### src/rtl/rr_decode_arbiter_pkg.sv
// Shared constants, state encoding and sizing helper for the round-robin
// decoder arbiter.
package rr_decode_arbiter_pkg;

  localparam int unsigned N_REQ = 16;
  localparam int unsigned IDX_W = 4;

  typedef enum logic [1:0] {
    ST_IDLE  = 2'b00,
    ST_GRANT = 2'b01,
    ST_GAP   = 2'b10
  } state_e;

  // Hold counter width: clog2(max_hold+1), never narrower than one bit.
  function automatic int unsigned hold_w(input int unsigned max_hold);
    return (max_hold == 0) ? 1 : $clog2(max_hold + 1);
  endfunction

endpackage

### src/rtl/rr_decode_arbiter_pick.sv
// Combinational round-robin pick: first set request at or after ptr, mod 16.
module rr_pick
  import rr_decode_arbiter_pkg::*;
(
  input  logic [N_REQ-1:0] req,
  input  logic [IDX_W-1:0] ptr,
  output logic             any,
  output logic [IDX_W-1:0] idx
);

  logic [2*N_REQ-1:0] dbl;
  logic [N_REQ-1:0]   rot;
  logic [IDX_W-1:0]   off;

  always_comb begin
    dbl = {req, req} >> ptr;
    rot = dbl[N_REQ-1:0];
    any = |rot;
    off = '0;
    // Descending scan so the lowest set bit of the rotated vector wins.
    for (int unsigned i = N_REQ; i > 0; i--) begin
      if (rot[i-1]) off = IDX_W'(i - 1);
    end
    idx = off + ptr;
  end

endmodule

### src/rtl/rr_decode_arbiter.sv
// Round-robin arbiter driving the select/enable of a shared 4-to-16 decoder,
// with a hold limit and one dead cycle between consecutive grants.
module rr_decode_arbiter
  import rr_decode_arbiter_pkg::*;
#(
  parameter int unsigned MAX_HOLD = 8
) (
  input  logic             clk,
  input  logic             rst_n,
  input  logic             arb_en,
  input  logic [N_REQ-1:0] req,
  output logic [IDX_W-1:0] sel,
  output logic             en,
  output logic             busy,
  output logic             timeout
);

  localparam int unsigned HC_W = hold_w(MAX_HOLD);

  state_e           state_q;
  logic [IDX_W-1:0] sel_q;
  logic [IDX_W-1:0] ptr_q;
  logic [HC_W-1:0]  hold_q;
  logic             en_q;
  logic             busy_q;
  logic             tmo_q;

  logic             pick_any;
  logic [IDX_W-1:0] pick_idx;
  logic             release_hit;
  logic             hold_hit;

  rr_pick u_pick (
    .req (req),
    .ptr (ptr_q),
    .any (pick_any),
    .idx (pick_idx)
  );

  assign release_hit = ~req[sel_q];
  assign hold_hit    = (MAX_HOLD != 0) && (hold_q == HC_W'(MAX_HOLD));

  always_ff @(posedge clk or negedge rst_n) begin
    if (!rst_n) begin
      state_q <= ST_IDLE;
      sel_q   <= '0;
      ptr_q   <= '0;
      hold_q  <= '0;
      en_q    <= 1'b0;
      busy_q  <= 1'b0;
      tmo_q   <= 1'b0;
    end else begin
      tmo_q <= 1'b0;
      case (state_q)
        ST_GRANT: begin
          if (release_hit || hold_hit) begin
            state_q <= ST_GAP;
            en_q    <= 1'b0;
            ptr_q   <= sel_q + 1'b1;
            tmo_q   <= ~release_hit;
          end else if (hold_q != '1) begin
            hold_q  <= hold_q + 1'b1;
          end
        end
        // IDLE, GAP and the unused encoding share the launch decision.
        default: begin
          if (arb_en && pick_any) begin
            state_q <= ST_GRANT;
            sel_q   <= pick_idx;
            en_q    <= 1'b1;
            busy_q  <= 1'b1;
            hold_q  <= HC_W'(1);
          end else begin
            state_q <= ST_IDLE;
            busy_q  <= 1'b0;
          end
        end
      endcase
    end
  end

  assign sel     = sel_q;
  assign en      = en_q;
  assign busy    = busy_q;
  assign timeout = tmo_q;

endmodule

### config.mk
export PLATFORM = asap7
export DESIGN_NAME = rr_decode_arbiter
export DESIGN_NICKNAME = d
export VERILOG_FILES = /design/src/rtl/rr_decode_arbiter_pkg.sv /design/src/rtl/rr_decode_arbiter_pick.sv /design/src/rtl/rr_decode_arbiter.sv
export SDC_FILE = /design/constraint.sdc
export NUM_CORES = 1
export LEC_CHECK = 0
export ABC_AREA = 1
export BUFFER_PORTS_ARGS = -buffer_cell BUFx2_ASAP7_75t_R
export CAP_MARGIN = 15
export CORE_ASPECT_RATIO = 0.6
export CORE_UTILIZATION = 25
export CORNER = TC
export CTS_CLUSTER_SIZE = 12
export DETAILED_ROUTE_END_ITERATION = 6
export SYNTH_ARGS = -nofsm -noshare
export SYNTH_HDL_FRONTEND = slang
export SYNTH_SLANG_ARGS = --single-unit
### constraint.sdc
# times in ps, capacitances in fF
create_clock -name clk -period 719 [get_ports clk]
set_input_delay 71.9 -clock clk [delete_from_list [all_inputs] [get_ports clk]]
set_output_delay 71.9 -clock clk [all_outputs]
set_load 2 [all_outputs]
* Word-level counts from Yosys, hierarchy flattened *
Cells that the tools add are included.

word-level totals
  flip-flop bits (word level) = 17
  latch bits = 0
  RAM bits = 0
  bits in read-only memories = 0
  bits of input ports = 19
  output and inout bits = 7
  word-level logic and storage cells = 59
  memories kept = 0

operators by class
  $add $sub $neg = 3
  multipliers = 0
  divide/modulo/power cells = 0
  order comparisons = 1
  eq/ne operators = 6
  shifts and indexed selects = 1
  muxes and demuxes = 31
  bitwise gates (word level) = 2
  reduce and logical (&&, ||, !) cells = 8

operators by type and width
  cell                 count
  $mux 4               20
  $shr 32x4->16        1
  $reduce_or 16->1     1
  $add 4x1->4 const B  2
  $mux 1               8
  $ne 2x2->1 const B   3
  $reduce_and 2->1     3
  $lt 4x5->1 const B   1
  $add 4x4->4          1
  $bmux 1 s4           1
  $eq 4x4->1 const B   1
  $mux 2               2
  $ne 4x4->1 const B   1
  $reduce_and 3->1     1
  $eq 2x1->1 const B   1
  $not 1->1            2
  $reduce_bool 2->1    1
  $logic_and 1x1->1    1
  $logic_or 1x1->1     1

* Logic depth before layout (Yosys ltp) *
Gate-level depths: netlist of run 1.

  depth after elaboration = 18
  mapped depth = 21
  gate-level depth less buffers = 19

* By module *
Synthesis of run 1 repeated with hierarchy kept, for this count alone.

unflattened totals
  cell total of the unflattened synthesis = 384
  area, all modules = 42.909 µm²

by module, submodules not included
  module             instances  cells each  area an instance (µm²)  sequential area each (µm²)
  rr_pick            1          226         22.541                  0.000
  rr_decode_arbiter  1          158         20.368                  6.444

* Worst setup path after synthesis of run 1 *
No wires, ideal clock.

  path type = register to register
  start point = register ptr_q[1]
  end point = register sel_q[1] (netlist: sel[1])
  library setup time = 19.6 ps
  arrival time = 436.7 ps
  required time = 699.4 ps
  slack = 262.7 ps
  cell stages (with the launch flop) = 18
  path buffers = 2
  clock period less this slack = 456.3 ps
  cells stage by stage = DFFASRHQNx1 BUFx6f INVx4 BUFx4f AOI21x1 OR3x1 AND2x2 NAND2x1 AND2x2 OAI21x1 AOI21x1 OAI21x1 AOI21x1 OAI21x1 NAND3x1 FAx1 AND3x1 AO21x1

on the way
  word-level cells in the longest chain between the ends = 18
  elaborated cells on any way between the ends = 21

ends and longest elaborated chain
  item                    line                          source
  start, declared         rr_decode_arbiter.sv:22       logic [IDX_W-1:0] ptr_q;
  start signal, assigned  rr_decode_arbiter.sv:59       ptr_q <= sel_q + 1'b1;
  $shr 32x4->16           rr_decode_arbiter_pick.sv:16  dbl = {req, req} >> ptr;
  $mux 4 (16 in a row)    rr_decode_arbiter_pick.sv:22  if (rot[i-1]) off = IDX_W'(i - 1);
  $add 4x4->4 *           rr_decode_arbiter_pick.sv:24  idx = off + ptr;
  named net pick_idx[1]   rr_decode_arbiter.sv:29       logic [IDX_W-1:0] pick_idx;
  end signal, assigned    rr_decode_arbiter.sv:69       sel_q <= pick_idx;
  end, declared           rr_decode_arbiter.sv:21       logic [IDX_W-1:0] sel_q;

The timed path passes the listed nets; every way through them passes the cells marked *.
A chain may end at the register's enable or synchronous reset.

* Worst setup path after layout of run 1 *
  start point = register ptr_q[0]
  end point = register hold_q[2]

on the way
  word-level cells in the longest chain between the ends = 5

ends and longest elaborated chain
  item                         line                          source
  $shr 32x4->16                rr_decode_arbiter_pick.sv:16
  $reduce_or 16->1             rr_decode_arbiter_pick.sv:18  any = |rot;
  $logic_and 1x1->1            rr_decode_arbiter.sv:67       if (arb_en && pick_any) begin
  $reduce_bool 2->1 (no line)  n/a
  $reduce_and 3->1 (no line)   n/a
  end signal, assigned         rr_decode_arbiter.sv:62       hold_q <= hold_q + 1'b1;
  end, declared                rr_decode_arbiter.sv:23       logic [HC_W-1:0] hold_q;

No other way between the ends.

==> results of run 1 <==
-- state kept, by name, summed over array words and instances, names as in the netlist --
register  flops
timeout       1
busy          1
ptr_q         4
state_q       2
en            1
hold_q        4
sel           4
-- cells by family (layout without fill, tap and decap cells) --
family,count (synthesis),count (layout),synth area share
DFF,17,17,0.1722
AOI/OAI and AO/OA,134,134,0.3954
xor gates and xnor gates,6,6,0.02571
buffers and inverters,58,75,0.1106
adders and majority gates,2,2,0.008960
and+or+nand+nor,109,109,0.2859
other,1,17,0.001169
-- power by group --
part           internal [W]  switching, W
Combinational      0.000169      0.000242
Clock            0.00000893    0.00000922
Sequential        0.0000432     0.0000145
-- Yosys cell counts, types with 2 or more instances --
master	instances
AND2x2	26
AND2x4	3
AND3x1	11
AO21x1	23
AO221x1	2
AOI211x1	2
AOI21x1	35
BUFx12f	4
BUFx2	6
BUFx4f	2
DFFASRHQNx1	17
INVx1	35
INVx2	5
INVx4	3
NAND2x1	22
NAND2x2	10
NAND3x1	3
NOR2x1	25
OA211x2	2
OA21x2	22
OAI21x1	47
OR3x1	6
XOR2x2	6
-- stage by stage --
stage,area (µm²),instances,util,worst slack (ps),hold WS [ps]
3_3_place_gp,40.14,424,0.2773,198.1,61.16
6_report,40.52,428,0.2799,180.6,24.00
4_1_cts,40.52,428,0.2799,187.0,26.42
2_1_floorplan,38.13,343,-,262.7,50.74
5_1_grt,40.52,428,0.2799,162.3,27.44
3_5_place_dp,40.14,424,0.2773,191.7,62.07
-- critical path, cell delays in order, from the launching register on --
cell and delay [ps]:
DFFASRHQNx1 58, BUFx3 54, INVx4 43, NAND2x1 30, AOI21x1 17, OA21x2 33, NOR2x1 14, NOR2x1 10
AO21x2 36, NOR2x2 15, AND3x4 27, AND2x4 19, AOI21x1 15, NAND2x2 31, INVx4 18, OAI21x1 23
INVx2 17, NAND2x1 18, AND3x2 29
-- worst min path at each step --
stage	start	end	cells after the start
after floorplan	rst_n	busy$_DFFE_PN0N_	0
after global placement	hold_q[1]$_DFFE_PN0P_	hold_q[1]$_DFFE_PN0P_	1
after detailed placement	hold_q[1]$_DFFE_PN0P_	hold_q[1]$_DFFE_PN0P_	1
after CTS	rst_n	busy$_DFFE_PN0N_	1
after global routing	rst_n	busy$_DFFE_PN0N_	1
final	rst_n	busy$_DFFE_PN0N_	1
-- area by class of cell --
class / instances / area [µm²]
Clock buffer: 4 / 0.3791
Tap cell: 68 / 1.983
Tie cell: 17 / 0.7436
Sequential cell: 17 / 6.444
Fill cell: 661 / 104.2
Timing Repair Buffer: 28 / 2.085
Inverter: 43 / 2.085
Multi-Input combinational cell: 251 / 26.80
-- layer usage --
metal	track usage	wire [µm]	vias to the layer above
M5	0.005963	11	0
M3	0.07539	328	170
M4	0.01349	89	11
M1	-	-	1134
M2	0.1529	415	1592
M7	0	0	-
M6	0	0	0
==> results list, run 1 <==
- CTS tree: done
- The critical path starts at ptr_q[0]$_DFFE_PN0P_.
- Synth Area per Inst: 0.1145 µm²
- Fraction of the yosys area taken by sequential cells: 0.1722
* Critical register-to-register path startpoint: ptr_q[0]$_DFFE_PN0P_
* Number of pins exceeding their max-slew limit in the final report: 0
* Number of cells upsized or downsized after cts: 0
- Most used cells in the layout excluding fill and tap cells: OAI21x1 (47), INVx1 (35), AOI21x1 (35)
- Summed instance area of the synthesized netlist: 37.43 µm²
- Total of max-cap violations: 0
- Using the TritonRoute via totals, the vias-per-cell ratio works out to just under 7.
- Vias in the first global route: 2492
- Setup violations remaining at the end of the flow were counted as 0.
- The number of failing hold endpoints at the final stage was 0.
- The min-delay analysis places its worst path in the category primary input to async pin.
- Data arrival time of the worst path: 574 ps
- From bottom edge to top edge, the die measures 11.48 µm.
* Critical path capture point type: flip-flop
* Total power divided by cell area: about 12000 nW/µm²
- 26 I/O pins were placed.
* H-tree depth reported by CTS: 1
* DRC Markers: 0
* Number of nets in the final layout: 381
- Final routed wire length divided by cell count: a little under 2 µm
- For the worst-skew pair, the clock arrives at the later sink with an insertion delay of slightly above 50 ps.
- Remaining antenna violation count: 0
- For the worst flop-to-flop path, the logic depth is 18.
- For this run, the top clock speed supported by timing is 1857 MHz.
- Counting along the longest clock path gives a buffer depth of 2.
* Peak VDD IR: 2.435 mV
- Compared with the post-synthesis result, the final layout area differs by 8.258%.
- Wire length of the first global-routing pass: 1336 µm
- Chip width: about 18 µm
- Post-detail-place hpwl: between 700 and 800 µm
- Setup repair after global routing missed its margin: no
- The initial utilization of the core area, before any placement, comes to 0.2586.
- Post-CTS Setup Repair Bufs: 0
* Post-route clock period utilization: 0.7489
* Transition time at the pin with the least slew margin: 174.0 ps
* Routed WL: between 800 and 900 µm
- Clock tree synthesis inserted a total of 3 buffers.
- The flow ran to the end, and the final reports show no timing, DRC or antenna violations.
- The worst setup path is launched from a flip-flop.
* CTS sink cnt: 17
- The die covers between 200 and 250 µm².
- The share of synthesized area in the top cell type comes to 0.1722.
- The analysis attributes to cell leakage a power of ~28 nW.
- Buffers added on ports: 25
* Synthesized netlist cell count: 327
- Final estimated routing congestion in global placement: 0.5886
* Post-Route Setup TNS: 0 ps
- Post-synth top area cell: DFFASRHQNx1
- Across every metal layer, demand over resource in global routing totals 0.05040.
- In this run the clock root is driven by a BUFx4.
- Clock-pin slew was measured on the worst setup and hold paths at 20 ps.
* Pin count of the biggest net entering global routing: 26
- CP required: 754 ps
* Library cells used by synthesis: 33
- Iteration-0 DRC Markers: 56
- Following the worst setup path forward leads to its endpoint at hold_q[2]$_DFFE_PN0P_.
- The routed layout has 2907 vias.
* Most common cell after layout, fill and taps aside: OAI21x1
- Diode insertion count for antenna repair: 0
- Setup slack on the worst reg-to-reg path comes out at 181 ps.
- The critical path in this run is classified as flip-flop to flip-flop.
- The total area inside the core boundary comes to 144.8 µm².
- First-pass iteration count of the detailed router: 4
- Min cycle time layout: 538.4 ps
- Headroom to the max-slew limit came out at 0.4562.
* Total of hold buffers inserted after clock tree synthesis: 0
* Fraction of layout instances using a drive strength above 1: 0.3167
- Reg-to-reg critical path endpoint: hold_q[2]$_DFFE_PN0P_
* Critical path peak fanout: 25
- Setup Skew: 2.270 ps
* Flops & latches, synth: 17
* Remaining Overflow, GRT: 0
- Top cells by area in the synthesized netlist: DFFASRHQNx1 (17%), OAI21x1 (15%), AOI21x1 (11%)
- Dominant register cell in the synthesized netlist: DFFASRHQNx1
- After layout, the design draws a total of 0.0004865 W.
* Synth warnings: 1
- Num rows: 34
- Of all flip-flops after synthesis, the portion carrying an async set or reset was 1.000.
Note: power is estimated with default switching activity, not from simulation.
==> inputs of run 2 (changes only) <==
Settings changed: ABC_AREA 1 to 0.
Clock period 719 ps to 460 ps, I/O delays scaled along.
==> run 2 against run 1 <==
Effect of this change:
- the flow now finishes with violations (negative setup slack)
- first-iteration DRC count grew 71%
- clock-buffer cell count is the same
- final area rose by 15%
- area after synthesis up 2.5%
- critical path type unchanged
==> results list, run 2 <==
- The slew at the pin closest to its max-slew limit came to 96.79 ps (-77.22 ps).
- The post-synthesis cell area was 38.35 µm² (+2.5%).
- In the synthesized netlist, the cells that appear most often are NAND2x1 (39), OA211x2 (38), INVx1 (31).
- The placeable core region was 150.5 µm² (+4.0%).
- Dominant register cell in the synthesized netlist: DFFASRHQNx1
- The number of buffers added on ports was 25 (unchanged).
* Flop pwr share: 0.096 (-0.023)
- Library cells used by synthesis: 36 (+9.1%)
- The total iterations of the first detailed-routing run is 4 (unchanged).
- Chip width: 17.99 µm (+1.1%)
- Area taken by flip-flops and latches: 6.444 µm² (unchanged)
* Combined global-route utilization of all metal layers: 0.05531 (+0.004908)
- Proportion of total power due to net switching: 0.4644 (-0.08151)
- Wire length of the first global-routing pass: 1508 µm (+13%)
- The endpoint arrival time on the critical path came to 510 ps (-63 ps).
- Diode insertion count for antenna repair: 0 (unchanged)
* Setup Skew: 2.969 ps (+0.6982 ps)
* Violations in the final reports: negative setup slack
- The path depth of the worst reg2reg path was 14 (-4).
- The number of top-level design ports was 26 (unchanged).
- The maximum net fanout on the critical path came to 10 (-60%).
* Fraction of layout instances using a drive strength above 1: 0.4516 (+0.1349)
- Total clock buffers created by CTS: 3 (unchanged)
- The routed length on M2 was 489 µm (+18%).
* Vias: 3475 (+20%)
- Starting density of the core: 0.2547 (-0.003843)
- The area of the multi-input gates is 28.49 µm² (+6.3%).
* H-tree depth reported by CTS: 1 (unchanged)
- Total power divided by cell area: 20760 nW/µm² (+73%)
- The M3 wirelength from detailed routing was 375 µm (+14%).
- Overall power after layout: 0.0009680 W (+99%)
- Final standard cell utilization of the core: 0.3097 (+0.02982)
- The number of storage elements in the synthesis netlist is 17 (unchanged).
- The path class of the tightest hold or removal check is primary input to async pin.
* Net switching power figure: 0.0004495 W (+69%)
- The total half-perimeter wirelength after legalization and detailed placement came to 830.2 µm (+15%).
* Final setup violation count: 2 (+2)
* Remaining antenna violation count: 0 (unchanged)
* Remaining Overflow, GRT: 0 (unchanged)
* Largest family of logic cells by synthesized area: compound AO/OA/AOI/OAI gates
- Number of nets in the final layout: 424 (+11%)
* Xor/xnor cell area share of the yosys netlist: 0.02510 (-0.0006159)
- The overall die height was 11.59 µm (+1.0%).
- Number of pins exceeding their max-slew limit in the final report: 0 (unchanged)
- Endpoint of the worst setup timing path: sel[2]$_DFFE_PN0P_
- Nature of the critical path startpoint: flip-flop
- Pin count of the biggest net entering global routing: 26 (unchanged)
- Part of the total power dissipated in the clock network: 0.036 (about the same)
- The mean cell area of the mapped netlist came to 0.1162 µm² (+1.5%).
- The library cell used most frequently in the layout, excluding fill and tap cells, is BUFx3.
- In this run the critical register-to-register path is launched from ptr_q[1]$_DFFE_PN0P_.
* Maximum number of buffers from clock root to sink: 2 (unchanged)
* Outcome: finished, violations left
* Simple logic cell fraction of the synthesized area: 0.3213 (+0.03536)
* Routed WL: 995 µm (+18%)
- Area delta synth->final: 21.60%
- Fraction of the yosys area taken by sequential cells: 0.1681 (-0.004125)
- Top cells by area in the synthesized netlist: DFFASRHQNx1 (17%), OA211x2 (12%), NAND2x1 (8.9%)
* Drt via density: 7.347 (+8.2%)
- The async set or reset register ratio after synthesis came to 1.000 (unchanged).
- The endpoint identified for the worst register-to-register timing path is sel[2]$_DFFE_PN0P_.
- STA classifies the critical path endpoint as a flip-flop.
- Worst Setup Slack, final: -15.17 ps (-195.7 ps)
* CTS sink cnt: 17 (unchanged)
- Clock edge transition at the registers on the reported setup and hold paths: 21 ps (about the same)
* Internal power contribution: 0.0005184 W (+130%)
- The maximum clock rate was 2105 MHz (+13%).
- Final estimated routing congestion in global placement: 0.6049 (+2.8%)
* Clock Root Buffer: BUFx4
* Relative contribution of combinational cells to total power: 0.867 (+0.023)
- Summed over all instances, the cell type with the most area after synthesis is DFFASRHQNx1.
- The share of the clock period used by the worst path was 1.033 (+0.2841).
* Peak VDD IR: 4.379 mV (+80%)
- Leading cell type by number of instances after synthesis: NAND2x1
- Min cycle time layout: 475.2 ps (-63.28 ps)
* M4 routed WL: 120 µm (+35%)
- Complex-gate fraction of the synthesized area: 0.3795 (-0.01594)
* DIE AREA: 208.5 µm² (+2.1%)
* Dpl ws: -9.521 ps (-201.2 ps)
- The clock insertion delay at the later pin of the skew report came to 52 ps (about the same).
- The number of global-route vias before repair is 2859 (+15%).
* Count of final hold-check violations: 0 (unchanged)
- Setup repair after global routing missed its margin: yes
- Synthesized netlist cell count: 330 (+0.92%)
- Normalized max-slew margin: 0.6975 (+0.2413)
- The adder and majority cell fraction of the synthesized area was 0.008745 (-0.0002146).
- The register-to-register setup slack is -15 ps (-196 ps).
* Synth warnings: 1 (unchanged)
- Leakage power: 34.85 nW (+23%)
* CTS tree: done
- CP required: 495 ps (-259 ps)
- The number of DRC violations after detailed routing was 0 (unchanged).
* Fill cells: 697 (+5.4%)
* Total of max-cap violations: 0 (unchanged)
- In the layout the commonest cells are BUFx3 (41), OA211x2 (38), NAND2x1 (34).
- Area share of the largest cell type after synthesis: 0.1681 (-0.004125)
- The most critical setup path has its startpoint at ptr_q[1]$_DFFE_PN0P_.
- The total number of placement rows is 35 (+2.9%).
- The setup path with the least slack is of type flip-flop to flip-flop.
- Iteration-0 DRC Markers: 96 (+71%)
- The routed length per instance is 2.104 µm (+6.5%).
[run 2: final cells by class]
type	instances	share of cell area
Tap cell	70	0.04378
Inverter	32	0.03033
Tie cell	17	0.01595
Sequential cell	17	0.1382
Clock buffer	4	0.01094
Multi-Input combinational cell	256	0.6110
Timing Repair Buffer	77	0.1498
[run 2: metal layers]
layer | GRT usage | up-vias | share of wire
M1 | - | 1319 | -
M2 | 0.1721 | 1904 | 0.49
M3 | 0.08240 | 239 | 0.38
M4 | 0.01196 | 13 | 0.12
M5 | 0.004724 | 0 | 0.010
M6 | 0 | 0 | 0
M7 | 0 | - | 0
[run 2: worst min path at each step]
stage	to	cells after the start
2_1_floorplan	busy$_DFFE_PN0N_	0
3_3_place_gp	hold_q[1]$_DFFE_PN0P_	1
3_5_place_dp	hold_q[1]$_DFFE_PN0P_	1
4_1_cts	hold_q[1]$_DFFE_PN0P_	1
5_1_grt	hold_q[0]$_DFFE_PN0P_	1
6_report	sel[2]$_DFFE_PN0P_	1
[run 2: power by group through the flow]
| stage | logic [W] | registers [W] | clock network [W] |
|---|---|---|---|
| floorplan | 0.000650 | 0.0000875 | 0 |
| global placement | 0.000820 | 0.0000941 | 0 |
| detailed placement | 0.000824 | 0.0000945 | 0 |
| CTS | 0.000826 | 0.0000931 | 0.0000354 |
| global route | 0.000873 | 0.0000946 | 0.0000365 |
| finish | 0.000840 | 0.0000930 | 0.0000353 |
[run 2: repair_timing]
action / 4_1_cts / 5_1_grt
setup endpoints to repair: 2 / 7
setup buffers: 0 / 3
pin swaps: 1 / 4
hold buffers: 0 / 0
gates resized for setup: 0 / 4
[run 2: critical path, cell delays in order, from the launching register on]
cell and delay (ps):
DFFASRHQNx1 62, BUFx6f 28, BUFx6f 22, NAND2x1 14, OA211x2 34, NOR3x1 21, OR3x1 36, AO222x2 43
OR3x1 27, AO21x1 26, AO21x2 29, FAx1 24, XNOR2x2 41, XNOR2x2 28, OA21x2 20
[run 2: stage by stage]
step                cells  cell area [µm²]  TNS [ps]  hold WS [ps]
floorplan             346            39.40    -16.45         24.84
global placement      466            45.74    -15.67         57.83
detailed placement    466            45.74    -17.82         58.42
CTS                   470            46.25    -22.50        0.9453
global route          473            46.63    -72.19         1.884
finish                473            46.63    -19.74        0.1433
[run 2: cell families (layout without fill, tap and decap cells)]
group | count (synthesis) | in the layout
AO/OA/AOI/OAI | 119 | 119
XOR/XNOR | 6 | 6
adder cells (fa/ha/maj) | 2 | 2
buffers and inverters | 56 | 113
flip-flops | 17 | 17
other | 1 | 17
AND/OR/NAND/NOR | 129 | 129
==> inputs of run 3 (changes only) <==
Settings changed: SETUP_SLACK_MARGIN set to 15.0.
==> run 3 against run 2 <==
Effect of this change:
- the run ends with negative hold slack, negative setup slack unresolved
- power up 3.6%
- die area unchanged
- core utilization is 0.89 points higher
- clock power hardly changed
- sequential share of layout area fell by 0.39 points
- combinational power grew 4.2%
- flip-flop and latch count unchanged
- cell count increased by 1.5%
- routed wire length increased by 4.3%
- clock-buffer cell count did not move
- setup slack got worse by 6.7 ps
- non-clock buffer count grew 7
- highest routed layer unchanged
==> results list, run 3 (same netlist as run 2, synthesis figures left out) <==
* CP required: 495 ps (about the same)
- Worst Setup Path Type: flip-flop to flip-flop
- Dpl ws: -13.09 ps (-3.564 ps)
- Violations in the final reports: negative hold slack, negative setup slack
- The number of design-rule violations left by the first detailed-router iteration was 111 (+16%).
- Clock Root Buffer: BUFx4
* Worst Setup Slack, final: -21.84 ps (-6.677 ps)
* Peak VDD IR: 5.867 mV (+34%)
* Count of final hold-check violations: 7 (+7)
- The pin count of the biggest net entering global routing was 48 (+85%).
- Critical path capture point type: flip-flop
- The number of nets in the layout is 431 (+1.7%).
- Normalized max-slew margin: 0.7248 (+0.02728)
* Internal power contribution: 0.0005406 W (+4.3%)
* Highest attainable clock frequency: 2075 MHz (-1.4%)
* I/O pin total: 26 (unchanged)
- Nature of the critical path startpoint: flip-flop
- Critical path peak fanout: 6 (-4)
- Among all stages on the critical path, the largest delay is contributed by DFFASRHQNx1.
- The overall die width is 17.99 µm (unchanged).
- Post-detail-place hpwl: 842 µm (+1.4%)
- Starting density of the core: 0.2547 (unchanged)
- The full die area came to 208.5 µm² (unchanged).
- Core region area: 150.5 µm² (unchanged)
- The endpoint arrival time on the critical path was 517 ps (+7 ps).
- Part of the total power dissipated in the clock network: 0.035 (about the same)
- Clk Latency, worst-skew pair: 51 ps (about the same)
* DRC Markers: 0 (unchanged)
* Area delta synth->final: 25.10%
* Setup Skew: 2.616 ps (-0.3526 ps)
- The number of cells in the finished layout apart from fillers came to 480 (+1.5%).
- The global-route congestion overflow total was 0 (unchanged).
- The number of global-route vias before repair came to 2942 (+2.9%).
* Total of hold buffers inserted after clock tree synthesis: 0 (unchanged)
- Relative contribution of combinational cells to total power: 0.872 (+0.005)
- The worst stage delay on the critical path was 71 ps (+9 ps).
- The net switching power of the design was 0.0004627 W (+2.9%).
* Area of placed instances: 45.50 µm² (-0.51%)
* First-pass iteration count of the detailed router: 3 (-1)
- The maximum root-to-sink buffer count is 2 (unchanged).
* Wire length of the first global-routing pass: 1536 µm (+1.9%)
- Flop pwr share: 0.093 (-0.003)
- Most common cell after layout, fill and taps aside: BUFx3
- The weighted congestion reported at the end of routability-driven placement came to 0.5780 (-4.4%).
* Most used cells in the layout excluding fill and tap cells: BUFx3 (45), OA211x2 (38), INVx1 (31)
* Final routed wire length divided by cell count: 2.163 µm (+2.8%)
- TritonCTS built the clock tree.
- Total clock buffers created by CTS: 3 (unchanged)
* Routed WL: 1038 µm (+4.3%)
- Min cycle time layout: 481.8 ps (+6.677 ps)
- In this run the worst hold path is classified as primary input to async pin.
- Num rows: 35 (unchanged)
- The leakage power was 36.81 nW (+5.6%).
- Worst setup startpoint: ptr_q[1]$_DFFE_PN0P_
* Non-Filler Cell Area, Final: 47.97 µm² (+2.9%)
- Placed cell count: 466 (unchanged)
- The overall die height is 11.59 µm (unchanged).
- The number of clock sinks seen by CTS is 17 (unchanged).
* Total power divided by cell area: 20920 nW/µm² (+0.75%)
* Vias: 3466 (-0.26%)
* Total of max-cap violations: 0 (unchanged)
- Post-route clock period utilization: 1.047 (+0.01452)
- Critical register-to-register path startpoint: ptr_q[1]$_DFFE_PN0P_
* Combined global-route utilization of all metal layers: 0.05611 (+0.0008056)
* Drt via density: 7.221 (-1.7%)
* Clock edge transition at the registers on the reported setup and hold paths: 20 ps (about the same)
- Setup repair after global routing could not meet its margin everywhere.
- The switching fraction of total power was 0.4612 (-0.003250).
- The number of routed nets with antenna violations is 0 (unchanged).
* Final standard cell utilization of the core: 0.3186 (+0.008910)
* H-tree depth reported by CTS: 1 (unchanged)
* Buffers added on ports: 25 (unchanged)
* Number of pins exceeding their max-slew limit in the final report: 0 (unchanged)
- Fraction of layout instances using a drive strength above 1: 0.4756 (+0.02400)
* Worst slack on hold paths: -1.574 ps (-1.718 ps)
- Outcome: finished, violations left
* Cells along the critical path: BUFx6f, BUFx12f, BUFx6f, OA211x2, OR3x1, AND3x1, OR2x2, OA211x2, AO21x1, AO21x2, FAx1, XNOR2x2, XNOR2x2, OA21x2
* Final setup violation count: 2 (unchanged)
* Transition time at the pin with the least slew margin: 88.06 ps (-8.731 ps)
- The number of diodes was 0 (unchanged).
[run 3: cell types whose count changed in the layout (fill, tap and decap cells not counted), sizes merged]
cell / delta
BUF: +7
[run 3: final timing paths]
path                                    endpoint  slack, ps  cells past startpoint
max                           sel[2]$_DFFE_PN0P_        -22                     14
min                        hold_q[1]$_DFFE_PN0P_         -2                      1
max reg2reg                   sel[2]$_DFFE_PN0P_        -22                     14
min reg2reg                     busy$_DFFE_PN0N_         56                      1
max in group asynchronous     sel[1]$_DFFE_PN0P_        440                      1
min in group clk              sel[3]$_DFFE_PN0P_         53                      4
[run 3: final cells by class]
class,count,area [µm²]
Sequential cell,17,6.444
Timing Repair Buffer,84,7.917
Fill cell,699,102.6
Tie cell,17,0.7436
Tap cell,70,2.041
Inverter,32,1.414
Multi-Input combinational cell,256,28.90
Clock buffer,4,0.5103
[run 3: what timing repair did]
item	in CTS	in global routing
setup endpoints to repair	6	8
cloned	0	5
pin swaps	0	10
resized for setup	4	20
setup buffers	0	5
[run 3: per-layer routing]
layer  vias up  wire (µm)  global-route usage
M6           0          0                   0
M1        1334          -                   -
M7           -          0                   0
M5           0          6            0.003937
M4          10        121             0.01644
M3         201        397             0.08619
M2        1921        511              0.1685
[run 3: power groups by stage]
| stage | clock, W | sequential [W] | combinational, W |
|---|---|---|---|
| after floorplan | 0 | 0.0000875 | 0.000650 |
| after global placement | 0 | 0.0000932 | 0.000821 |
| after detailed placement | 0 | 0.0000936 | 0.000825 |
| after CTS | 0.0000353 | 0.0000923 | 0.000829 |
| after global routing | 0.0000364 | 0.0000947 | 0.000909 |
| final | 0.0000350 | 0.0000933 | 0.000875 |
[run 3: per-stage QoR]
| stage | TNS (ps) | power (W) |
|---|---|---|
| floorplan | -16.45 | 0.0007373 |
| global placement | -14.35 | 0.0009146 |
| detailed placement | -20.51 | 0.0009189 |
| CTS | -18.96 | 0.0009568 |
| global route | -73.40 | 0.001040 |
| finish | -30.21 | 0.001003 |
[run 3: critical path, delay by kind of cell (launching register included)]
| kind | cells | cell delay, ps |
|---|---|---|
| buffers and inverters | 3 | 68 |
| XOR/XNOR | 2 | 70 |
| adder cells (fa/ha/maj) | 1 | 24 |
| AND/OR/NAND/NOR | 3 | 86 |
| AO/OA/AOI/OAI | 5 | 143 |
| flip-flops | 1 | 71 |
